## src/rtl/ddr2_pkg.sv

```systemverilog
// Shared command codes and address-generator FSM encoding for the DDR2 address path.
package ddr2_pkg;

   localparam logic [2:0] CMD_WR = 3'b000;
   localparam logic [2:0] CMD_RD = 3'b001;

   typedef enum logic [1:0] {
      StIdle = 2'd0,
      StWr   = 2'd1,
      StRd   = 2'd2
   } addr_state_e;

   // Width of an index into a ring of the given depth; never zero.
   function automatic int unsigned ptr_width(input int unsigned depth);
      return (depth > 1) ? $clog2(depth) : 1;
   endfunction

endpackage

```

## src/rtl/ring_ptr.sv

```systemverilog
// Wrapping slot pointer for the burst ring; advances one slot per accepted command.
module ring_ptr #(
   parameter int unsigned DEPTH = 1024,
   parameter int unsigned PTR_W = 10
) (
   input  logic             i_clk,
   input  logic             i_rst_n,
   input  logic             i_adv,
   output logic [PTR_W-1:0] o_ptr
);

   logic [PTR_W-1:0] r_ptr;

   // Step to the next slot, returning to slot 0 after the last one so the ring has no gap.
   always_ff @(posedge i_clk or negedge i_rst_n) begin
      if (!i_rst_n) begin
         r_ptr <= '0;
      end else if (i_adv) begin
         r_ptr <= (r_ptr == PTR_W'(DEPTH - 1)) ? '0 : r_ptr + PTR_W'(1);
      end
   end

   assign o_ptr = r_ptr;

endmodule

```

## src/rtl/ddr_addr_gen.sv

```systemverilog
// DDR2 address FIFO command generator: turns write/read burst requests into
// ring-addressed controller commands, keeping reads behind the writes they consume.
module ddr_addr_gen
   import ddr2_pkg::*;
#(
   parameter int unsigned     ADDR_WIDTH    = 31,
   parameter int unsigned     WRITE_BURST   = 8,
   parameter int unsigned     REGION_BURSTS = 1024,
   parameter longint unsigned BASE_ADDR     = 0
) (
   input  logic                         sys_clk,
   input  logic                         reset_n,
   input  logic                         wr_addr_en,
   input  logic                         rd_addr_en,
   input  logic                         app_af_afull,
   output logic                         app_af_wren,
   output logic [2:0]                   app_af_cmd,
   output logic [ADDR_WIDTH-1:0]        app_af_addr,
   output logic                         addr_confilct,
   output logic                         full,
   output logic [$clog2(REGION_BURSTS):0] level,
   output logic                         overflow
);

   localparam int unsigned PTR_W = ptr_width(REGION_BURSTS);
   localparam int unsigned LVL_W = $clog2(REGION_BURSTS) + 1;
   localparam logic [ADDR_WIDTH-1:0] BASE    = ADDR_WIDTH'(BASE_ADDR);
   localparam logic [LVL_W-1:0]      LVL_MAX = LVL_W'(REGION_BURSTS);

   addr_state_e           r_state;
   logic                  r_wr_pend;
   logic                  r_rd_pend;
   logic                  r_overflow;
   logic                  r_wren;
   logic [2:0]            r_cmd;
   logic [ADDR_WIDTH-1:0] r_addr;
   logic [LVL_W-1:0]      r_level;
   logic                  r_conflict;
   logic                  r_full;

   logic                  w_wr_elig;
   logic                  w_rd_elig;
   logic                  w_wr_go;
   logic                  w_rd_go;
   logic [PTR_W-1:0]      w_wr_ptr;
   logic [PTR_W-1:0]      w_rd_ptr;
   logic [ADDR_WIDTH-1:0] w_wr_addr;
   logic [ADDR_WIDTH-1:0] w_rd_addr;
   logic [LVL_W-1:0]      w_level_d;

   // Reads need a burst already in the ring; everything stalls while the controller FIFO is nearly full.
   assign w_wr_elig = r_wr_pend & ~r_full & ~app_af_afull;
   assign w_rd_elig = r_rd_pend & (r_level != '0) & ~app_af_afull;

   assign w_wr_addr = BASE + ADDR_WIDTH'(w_wr_ptr) * ADDR_WIDTH'(WRITE_BURST);
   assign w_rd_addr = BASE + ADDR_WIDTH'(w_rd_ptr) * ADDR_WIDTH'(WRITE_BURST);

   // Next-command decode: right after a write the read gets first claim, otherwise writes win.
   always_comb begin
      w_wr_go = 1'b0;
      w_rd_go = 1'b0;
      if (r_state == StWr) begin
         w_rd_go = w_rd_elig;
         w_wr_go = w_wr_elig & ~w_rd_elig;
      end else begin
         w_wr_go = w_wr_elig;
         w_rd_go = w_rd_elig & ~w_wr_elig;
      end
   end

   // Ring occupancy moves by exactly one per issued command.
   always_comb begin
      w_level_d = r_level;
      if (w_wr_go) begin
         w_level_d = r_level + LVL_W'(1);
      end else if (w_rd_go) begin
         w_level_d = r_level - LVL_W'(1);
      end
   end

   ring_ptr #(
      .DEPTH (REGION_BURSTS),
      .PTR_W (PTR_W)
   ) u_wr_ptr (
      .i_clk   (sys_clk),
      .i_rst_n (reset_n),
      .i_adv   (w_wr_go),
      .o_ptr   (w_wr_ptr)
   );

   ring_ptr #(
      .DEPTH (REGION_BURSTS),
      .PTR_W (PTR_W)
   ) u_rd_ptr (
      .i_clk   (sys_clk),
      .i_rst_n (reset_n),
      .i_adv   (w_rd_go),
      .o_ptr   (w_rd_ptr)
   );

   // FSM with registered command outputs; idle cycles hold the last command and address.
   always_ff @(posedge sys_clk or negedge reset_n) begin
      if (!reset_n) begin
         r_state <= StIdle;
         r_wren  <= 1'b0;
         r_cmd   <= CMD_WR;
         r_addr  <= BASE;
      end else if (w_wr_go) begin
         r_state <= StWr;
         r_wren  <= 1'b1;
         r_cmd   <= CMD_WR;
         r_addr  <= w_wr_addr;
      end else if (w_rd_go) begin
         r_state <= StRd;
         r_wren  <= 1'b1;
         r_cmd   <= CMD_RD;
         r_addr  <= w_rd_addr;
      end else begin
         r_state <= StIdle;
         r_wren  <= 1'b0;
      end
   end

   // A fresh pulse always leaves its flag set; a pulse onto a flag that is not draining is lost.
   always_ff @(posedge sys_clk or negedge reset_n) begin
      if (!reset_n) begin
         r_wr_pend  <= 1'b0;
         r_rd_pend  <= 1'b0;
         r_overflow <= 1'b0;
      end else begin
         if (wr_addr_en) begin
            r_wr_pend <= 1'b1;
         end else if (w_wr_go) begin
            r_wr_pend <= 1'b0;
         end
         if (rd_addr_en) begin
            r_rd_pend <= 1'b1;
         end else if (w_rd_go) begin
            r_rd_pend <= 1'b0;
         end
         r_overflow <= r_overflow
                     | (wr_addr_en & r_wr_pend & ~w_wr_go)
                     | (rd_addr_en & r_rd_pend & ~w_rd_go);
      end
   end

   // Occupancy and its empty/full flags are registered together so they never disagree.
   always_ff @(posedge sys_clk or negedge reset_n) begin
      if (!reset_n) begin
         r_level    <= '0;
         r_conflict <= 1'b1;
         r_full     <= 1'b0;
      end else begin
         r_level    <= w_level_d;
         r_conflict <= (w_level_d == '0);
         r_full     <= (w_level_d == LVL_MAX);
      end
   end

   assign app_af_wren   = r_wren;
   assign app_af_cmd    = r_cmd;
   assign app_af_addr   = r_addr;
   assign addr_confilct = r_conflict;
   assign full          = r_full;
   assign level         = r_level;
   assign overflow      = r_overflow;

endmodule

```

## config.mk

```make
export PLATFORM = ihp-sg13g2
export DESIGN_NAME = ddr_addr_gen
export DESIGN_NICKNAME = d
export VERILOG_FILES = /design/src/rtl/ddr2_pkg.sv /design/src/rtl/ring_ptr.sv /design/src/rtl/ddr_addr_gen.sv
export SDC_FILE = /design/constraint.sdc
export NUM_CORES = 1
export LEC_CHECK = 0
export ABC_AREA = 1
export ABC_CLOCK_PERIOD_IN_PS = 1340
export BUFFER_PORTS_ARGS = -buffer_cell sg13g2_buf_1
export CAP_MARGIN = 20
export CORE_ASPECT_RATIO = 1.4
export CORE_UTILIZATION = 37
export DETAILED_ROUTE_END_ITERATION = 10
export GPL_TIMING_DRIVEN = 0
export SYNTH_ARGS = -nofsm -noshare
export SYNTH_HDL_FRONTEND = slang
export SYNTH_SLANG_ARGS = --single-unit
```

## constraint.sdc

```tcl
create_clock -name sys_clk -period 1.34 [get_ports sys_clk]
set_input_delay 0.268 -clock sys_clk [delete_from_list [all_inputs] [get_ports sys_clk]]
set_output_delay 0.268 -clock sys_clk [all_outputs]
set_load 0.005 [all_outputs]
```

# After elaboration in Yosys (flattened, before gate mapping)
# Index checks and enable logic that the tools add are counted.
# word_totals
register_bits	73
input_bits	5
# op_classes
n_addsub	4
eq_ne	4
n_mux	18
bitwise_logic	18
n_reduce_logical	5
# op_table
operator	count
$mux W31	2
$mux W11	2
$add A10 B1 Y10 const B	2
$eq A10 B10 Y1 const B	2
$mux W10	2
$add A11 B1 Y11 const B	1
$eq A11 B11 Y1 const B	1
$logic_not A11 Y1	1
$reduce_bool A11 Y1	1
$sub A11 B1 Y11 const B	1
$and A1 B1 Y1	10
$mux W1	8
$mux W3	2
$not A1 Y1	6
$reduce_bool A2 Y1	3
$mux W2	2
$eq A2 B1 Y1 const B	1
$or A1 B1 Y1	2

# Longest topological paths before layout
# Gate-level depths: netlist of run 1.
# logic_depth
ltp_word	10
depth_mapped	16
ltp_nobuf	15

# Modules after synthesis
# From an unflattened synthesis of run 1, not the netlist that was laid out.
# unflattened
hier_cells	304
hier_area_um2	4622.7
# modules_own_cells
module	n_inst	cells_per_inst	area_per_inst_um2
ddr_addr_gen	1	220	3022.4
ring_ptr	2	42	800.2

# Worst setup path after synthesis of run 1
# OpenSTA, ideal clock, no wires.
# synth_timing
path_type	reg-to-reg
startpoint	register r_level[6] (netlist: level[6])
endpoint	register u_rd_ptr.r_ptr[8] (netlist: u_rd_ptr.o_ptr[8])
setup_ps	123
arrival_time_ps	1368
path_slack_ps	-151
path_stages_with_launch	15
n_path_buf	1
synth_period_minus_slack_ps	1491
path_cell_list	dfrbpq_1 -> nor2_2 -> nor2b_1 -> nand3_1 -> nand4_1 -> buf_2 -> nor2b_2 -> nand2_1 -> nor2b_2 -> nand2_1 -> nor2_1 -> nand2_1 -> nor2b_2 -> nand2_1 -> xnor2_1
# synth_via
elab_chain_cells	5
# synth_rtl
item	line	rtl
start, declared	ddr_addr_gen.sv:37	logic [LVL_W-1:0] r_level;
start signal, assigned	ddr_addr_gen.sv:154	r_level <= w_level_d;
$reduce_bool A11 Y1 (*)	ddr_addr_gen.sv:53	assign w_rd_elig = r_rd_pend & (r_level != '0) & ~app_af_afull;
$and A1 B1 Y1 (*) (2 in a row)	ddr_addr_gen.sv:53	
$and A1 B1 Y1	ddr_addr_gen.sv:67	w_rd_go = w_rd_elig & ~w_wr_elig;
$mux W1 (*)	ddr_addr_gen.sv:62	if (r_state == StWr) begin
end signal, assigned	ring_ptr.sv:19	r_ptr <= (r_ptr == PTR_W'(DEPTH - 1)) ? '0 : r_ptr + PTR_W'(1);
end, declared	ring_ptr.sv:12	logic [PTR_W-1:0] r_ptr;
# Every way passes the cells marked *; elsewhere a longest branch is shown, timed or not.
# A chain may end at the register's enable or synchronous reset.

# Final worst setup path of run 1
# layout_timing
startpoint	register r_level[5] (netlist: level[5])
endpoint	register r_full (netlist: full)
# layout_via
elab_chain_cells	8
elab_cells_between_ends	13
# layout_rtl
item	line	rtl
$reduce_bool A11 Y1	ddr_addr_gen.sv:53	
$and A1 B1 Y1 (2 in a row)	ddr_addr_gen.sv:53	
$and A1 B1 Y1 / $not A1 Y1 (equally long branches)	ddr_addr_gen.sv:67, ddr_addr_gen.sv:64	
$mux W1 / $and A1 B1 Y1 (equally long branches)	ddr_addr_gen.sv:62, ddr_addr_gen.sv:64	
$mux W11 / $mux W1 (equally long branches)	ddr_addr_gen.sv:76, ddr_addr_gen.sv:62	
$mux W11 (*)	ddr_addr_gen.sv:74	if (w_wr_go) begin
$eq A11 B11 Y1 (*)	ddr_addr_gen.sv:156	r_full <= (w_level_d == LVL_MAX);
end signal, assigned	ddr_addr_gen.sv:156	
end, declared	ddr_addr_gen.sv:39	logic r_full;
# Marks and branches as above.

==> reports/summary.txt, run 1 <==
Crit-path max FO = 5
Max-Cap Viols = 0
Leak Pwr = 392 nW
Final nets = 469
Seq pwr share = 0.534
CTS Buf Count = 9
Final Setup Violations = 14
Sequential Area = 2470 um^2
Peak supply drop = 4.47 mV
Cell at the slowest stage of the critical path = dfrbpq_2
DRC = 0
R2R depth = 15
Htree depth = 3
Post-Syn Area = 4680 um^2
Post-synth cell types = 25
Cells along the critical path = nor2_2 -> nor2b_2 -> nand3_1 -> buf_1 -> nand4_1 -> buf_2 -> nor3_2 -> buf_1 -> nand4_1 -> buf_2 -> nand2_1 -> nand2_2 -> nand2_2 -> nand2_2 -> nor3_2
Post-synthesis sequential area ratio = 0.523
RePlAce Congestion = 0.486
Pre-CTS setup slack = -493 ps
Min Clock Period, post-route = 1580 ps
Launching point of the worst reg2reg path = level[5]
Max-fanout violation count = 0
# IOs = 54
Gate power share = 0.355
Die X = 130 um
Worst reg2reg endpoint = full
Min-delay worst type = in -> reg
Flip-flop and latch count after synthesis = 50
Syn Area/Cell = 15.1 um^2
NetSw = 1.51 mW
Hold path endpoint = r_wr_pend
Crit Path Class = reg -> reg
RSZ-0062 raised after global routing = yes
1st-iter DRT viols = 138
P&R area growth vs syn = 39.3%
Via density per instance = 5.15
Clock sink count = 50
Hold_buf cts = 0
Vias in the first global route = 2424
Synth Warn # = 1
Congestion Overflow GR = 0
Clk buf depth = 2
Endpoint class of the critical path = register
Worst skew pair latency = 240 ps
Final period util = 1.18
Mapped Cells = 311
Max-slew violation count = 0
Buffers on Ports = 30
Startpoint class of the critical path = register
Fin Clk Skew = 9.50 ps
Core area = 12200 um^2
Worst Path Buf+Inv = 4
Row count = 34
Number of antenna diodes = 0
CTS tree = done
TNS Setup = -1400 ps
DRT Pass-1 Iters = 4
Critical Path Max Stage Delay = 210 ps
Initial antenna violation count = 0
Area taken by multi-input logic gates = 2090 um^2
Tap cell count = 0
Die height = 168 um
Vias = 2411
Int Power = 3.94 mW
Violated checks = negative setup slack
Hold Path Origin = wr_addr_en
Worst-path clk slew = 50 ps
Pin count of the biggest net entering global routing = 9
Power per cell area = 833 nW/um^2
Relative slew slack = 0.877
Most common cell after layout, fill and taps aside = buf_1
Worst-Margin Slew = 309 ps
CP arrival = 1690 ps
Clock Tree Root = buf_4
Final hold vios = 0
Die area = 21900 um^2
Share of cells above drive strength 1 = 0.250
Sw Share = 0.277
FMAX = 0.632 GHz
WL/cell = 21.4 um
CP delay by family, top = simple AND/OR/NAND/NOR gates
Post-DP HPWL = 6760 um
Worst Path Required = 1450 ps
Critical Path Most Common Cell = nand2_2
Post-route setup slack = -243 ps
Hold-critical path depth = 2
Post-Route WL = 10000 um
Initial core utilization = 0.385
Commonest non-fill, non-tap cells in the layout = 119 x buf_1, 46 x nand2_1, 40 x nand2_2, 40 x dfrbpq_1, 32 x nand3_1
Global-route wire length before repair = 15200 um
Status = complete, but fails checks
All-Layer GR Usage = 0.0623
Power share of the clock group = 0.111
Reg2reg setup slack = -240 ps
Fillers = 682
DRT antenna net count = 0
==> synth_stat cells <==
master / n / area, um^2
nor3_2: 1 / 16.3
nor3_1: 4 / 36.3
tielo: 1 / 7.26
inv_1: 26 / 142
xnor2_1: 18 / 261
nor2b_1: 4 / 36.3
inv_4: 1 / 10.9
nand3b_1: 2 / 25.4
and2_1: 3 / 27.2
nor2_1: 21 / 152
buf_2: 1 / 9.07
dfrbpq_1: 50 / 2450
nand4_1: 5 / 54.4
nor4_1: 1 / 10.9
nand3_1: 32 / 290
a21o_1: 3 / 38.1
nor2b_2: 3 / 38.1
xor2_1: 7 / 102
o21ai_1: 2 / 18.1
nor2_2: 5 / 54.4
nand2b_1: 6 / 54.4
nand2_1: 83 / 602
buf_1: 26 / 189
nand2_2: 3 / 32.7
a21oi_1: 3 / 27.2
==> how the worst max path moves through the flow <==
stage                  start            end  slack (ps)  cells past startpoint
floorplan           level[6]  addr_confilct         -80                     11
global placement    level[4]  addr_confilct        -410                     14
detailed placement  level[0]  addr_confilct        -490                     16
CTS                 level[0]           full        -200                     15
global route        level[5]           full        -350                     15
finish              level[5]           full        -240                     15
==> cells by family after synthesis <==
| logic type | share of synthesized area |
|---|---|
| AO/OA/AOI/OAI | 0.0178 |
| buffers and inverters | 0.0747 |
| other | 0.00155 |
| AND/OR/NAND/NOR | 0.306 |
| flip-flops | 0.523 |
| XOR/XNOR | 0.0775 |
==> power groups by stage <==
stage / combinational, mW / sequential (mW) / clock (mW)
2_1_floorplan: 0.776 / 2.93 / 0
5_1_grt: 2.13 / 2.94 / 0.677
4_1_cts: 1.62 / 2.89 / 0.620
3_5_place_dp: 1.15 / 2.98 / 0
3_3_place_gp: 1.10 / 2.97 / 0
6_report: 1.93 / 2.91 / 0.605
==> flip-flops by register name, summed over array words and instances, names as in the netlist <==
name / cells
addr_confilct: 1
app_af_addr: 10
app_af_cmd: 1
app_af_wren: 1
full: 1
level: 11
overflow: 1
r_rd_pend: 1
r_state: 2
r_wr_pend: 1
u_rd_ptr.o_ptr: 10
u_wr_ptr.o_ptr: 10
==> area by class of cell <==
class	instances	area share
buffer	26	0.0350
clock buffer	9	0.0200
clock inverter	6	0.00500
inverter	27	0.0247
multi-input combinational	206	0.320
sequential	50	0.378
tie	23	0.0256
timing repair buffer	121	0.191
==> stage by stage <==
step | hold WS [ps] | util | power (mW) | std cells | area, um^2
after floorplan | 256 | - | 3.70 | 333 | 4880
after global placement | 269 | 0.419 | 4.07 | 363 | 5090
after detailed placement | 270 | 0.427 | 4.13 | 376 | 5190
after CTS | 189 | 0.499 | 5.13 | 460 | 6060
after global routing | 166 | 0.537 | 5.75 | 468 | 6530
final | 199 | 0.537 | 5.44 | 468 | 6530
==> repair_timing <==
action                                  4_1_cts  5_1_grt
setup buffers                                71       19
pin swaps                                    17       21
gates resized for setup                      43       63
endpoints found under the setup margin       37       35
==> per-layer routing <==
| layer | track usage | vias to the layer above | share of wire | wire length [um] |
|---|---|---|---|---|
| Metal2 | 0.174 | 1056 | 0.58 | 5810 |
| Metal1 | - | 1287 | - | - |
| Metal4 | 0.00281 | 0 | 0.050 | 504 |
| Metal3 | 0.0851 | 68 | 0.37 | 3710 |
| Metal5 | 0 | - | 0 | 0 |
Note: power is estimated with default switching activity, not from simulation.
==> run 2, diff against run 1 <==
--- a/config.mk
+++ b/config.mk
@@ -10,9 +10,11 @@
 export BUFFER_PORTS_ARGS = -buffer_cell sg13g2_buf_1
 export CAP_MARGIN = 20
 export CORE_ASPECT_RATIO = 1.4
-export CORE_UTILIZATION = 37
+export CORE_UTILIZATION = 45
 export DETAILED_ROUTE_END_ITERATION = 10
 export GPL_TIMING_DRIVEN = 0
+export PLACE_DENSITY = 0.71
+export SKIP_CTS_REPAIR_TIMING = 1
 export SYNTH_ARGS = -nofsm -noshare
 export SYNTH_HDL_FRONTEND = slang
 export SYNTH_SLANG_ARGS = --single-unit
==> run 2 against run 1 <==
- the run still ends with negative setup slack unresolved
- final area decreased by 9.3%
- via count decreased by 7.8%
- global-route usage about the same
- final cell count decreased by 7.3%
- critical path type unchanged
- largest power group unchanged
==> reports/summary.txt, run 2 (synthesized netlist as in run 1, its figures left out) <==
TNS Setup = -2210 ps (was -1400 ps)
DRT Pass-1 Iters = 4 (unchanged)
Core area = 10100 um^2 (was 12200 um^2)
Crit-path max FO = 4 (was 5)
Cells along the critical path = nor2_2 -> nand2_2 -> nor2b_2 -> nand3_1 -> nand3_1 -> buf_2 -> nand3_1 -> nor2_2 -> nand3_1 -> nor2_2 -> nand2_2 -> o21ai_1 -> nand3_1 (was nor2_2 -> nor2b_2 -> nand3_1 -> buf_1 -> nand4_1 -> buf_2 -> nor3_2 -> buf_1 -> nand4_1 -> buf_2 -> nand2_1 -> nand2_2 -> nand2_2 -> nand2_2 -> nor3_2)
Max-slew violation count = 0 (unchanged)
Final Setup Violations = 14 (unchanged)
Metal3 wire len = 3260 um (was 3710 um)
CP arrival = 1850 ps (was 1690 ps)
Endpoint class of the critical path = register (unchanged)
Global-route wire length before repair = 13200 um (was 15200 um)
R2R depth = 13 (was 15)
Initial core utilization = 0.465 (was 0.385)
Design Area, Final = 5920 um^2 (was 6530 um^2)
Relative slew slack = 0.876 (was 0.877)
Final hold vios = 0 (unchanged)
CTS Buf Count = 9 (unchanged)
Violated checks = negative setup slack (unchanged)
Commonest non-fill, non-tap cells in the layout = 103 x buf_1, 63 x nand2_1, 40 x dfrbpq_1, 32 x inv_1, 32 x nand3_1 (was 119 x buf_1, 46 x nand2_1, 40 x nand2_2, 40 x dfrbpq_1, 32 x nand3_1)
Critical Path Most Common Cell = nand3_1 (was nand2_2)
Final period util = 1.30 (was 1.18)
Fin Clk Skew = 7.32 ps (was 9.50 ps)
Max-fanout violation count = 0 (unchanged)
Initial antenna violation count = 0 (unchanged)
Metal2 WL = 5280 um (was 5810 um)
Via density per instance = 5.12 (was 5.15)
Tap cell count = 0 (unchanged)
Post-Route WL = 8790 um (was 10000 um)
Clock Tree Root = buf_4 (unchanged)
Sequential Area = 2470 um^2 (unchanged)
Row count = 31 (was 34)
Peak supply drop = 10.3 mV (was 4.47 mV)
Power per cell area = 849 nW/um^2 (was 833 nW/um^2)
Cell at the slowest stage of the critical path = dfrbpq_2 (unchanged)
Highest metal layer with signal wires = Metal4 (unchanged)
Crit Path Class = reg -> reg (unchanged)
Pin count of the biggest net entering global routing = 9 (unchanged)
P&R area growth vs syn = 26.3% (was 39.3%)
Post-route setup slack = -405 ps (was -243 ps)
Status = complete, but fails checks (unchanged)
CTS tree = done (unchanged)
Critical Path Max Stage Delay = 200 ps (was 210 ps)
Worst-path clk slew = 50 ps (about the same)
Congestion Overflow GR = 0 (unchanged)
Startpoint class of the critical path = register (unchanged)
Htree depth = 3 (unchanged)
Fin Hold WS = 201 ps (was 199 ps)
Worst skew pair latency = 230 ps (was 240 ps)
Clock sink count = 50 (unchanged)
DRC = 0 (unchanged)
Metal4 WL = 254 um (was 504 um)
Hold Path Origin = wr_addr_en (unchanged)
Clk buf depth = 2 (unchanged)
Post-DP HPWL = 6490 um (was 6760 um)
All-Layer GR Usage = 0.0625 (was 0.0623)
Die area = 18900 um^2 (was 21900 um^2)
1st-iter DRT viols = 116 (was 138)
RSZ-0062 raised after global routing = yes (unchanged)
WL/cell = 20.3 um (was 21.4 um)
Hold-critical path depth = 2 (unchanged)
Die X = 121 um (was 130 um)
Max FFs per register = 11 (unchanged)
Buffers on Ports = 30 (unchanged)
Fillers = 556 (was 682)
Reg2reg setup slack = -410 ps (was -240 ps)
Final Power = 5.03 mW (was 5.44 mW)
Worst-Margin Slew = 312 ps (was 309 ps)
Die height = 156 um (was 168 um)
Number of antenna diodes = 0 (unchanged)
Share of cells above drive strength 1 = 0.175 (was 0.250)
Area taken by multi-input logic gates = 2010 um^2 (was 2090 um^2)
Final nets = 434 (was 469)
Vias = 2223 (was 2411)
Hold path endpoint = r_wr_pend (unchanged)
Min Clock Period, post-route = 1750 ps (was 1580 ps)
Min-delay worst type = in -> reg (unchanged)
Most common cell after layout, fill and taps aside = buf_1 (unchanged)
Placed cell areas = 5200 um^2 (was 5190 um^2)
DRT antenna net count = 0 (unchanged)
Worst reg2reg endpoint = addr_confilct (was full)
Vias in the first global route = 2103 (was 2424)
RePlAce Congestion = 0.502 (was 0.486)
Worst Path Required = 1450 ps (about the same)
FMAX = 0.573 GHz (was 0.632 GHz)
# IOs = 54 (unchanged)
Leak Pwr = 290 nW (was 392 nW)
Max-Cap Viols = 0 (unchanged)
Launching point of the worst reg2reg path = level[0] (was level[5])
[run 2: where the power goes]
part / switching (mW) / internal, mW
combinational: 0.779 / 0.716
sequential: 0.252 / 2.68
clock: 0.331 / 0.270
total: 1.36 / 3.66
[run 2: routing by layer]
layer	GRT usage	vias up
Metal3	0.0879	35
Metal1	-	1220
Metal5	0	-
Metal4	0.000243	0
Metal2	0.170	968
[run 2: area by class of cell]
| class | instances | area share |
|---|---|---|
| inverter | 27 | 0.0270 |
| sequential | 50 | 0.417 |
| clock buffer | 10 | 0.0233 |
| tie | 23 | 0.0282 |
| multi-input combinational | 206 | 0.339 |
| clock inverter | 6 | 0.00552 |
| buffer | 26 | 0.0386 |
| timing repair buffer | 86 | 0.121 |
[run 2: worst max-delay path by stage]
stage / start / to / cells after the start
2_1_floorplan: level[6] / addr_confilct / 11
3_3_place_gp: level[4] / addr_confilct / 14
3_5_place_dp: level[0] / addr_confilct / 16
4_1_cts: level[3] / addr_confilct / 15
5_1_grt: level[1] / addr_confilct / 13
6_report: level[0] / addr_confilct / 13
[run 2: critical path: cells and delay by family (launching register included)]
family / cells / cell delay [ps]
compound gates: 1 / 160
buf+inv: 1 / 110
flops: 1 / 200
simple gates: 11 / 1150
[run 2: per-stage QoR]
step	cells	utilization	setup slack [ps]
floorplan	333	-	-80.5
global placement	363	0.506	-401
detailed placement	377	0.516	-491
CTS	393	0.533	-517
global route	434	0.588	-513
finish	434	0.588	-405
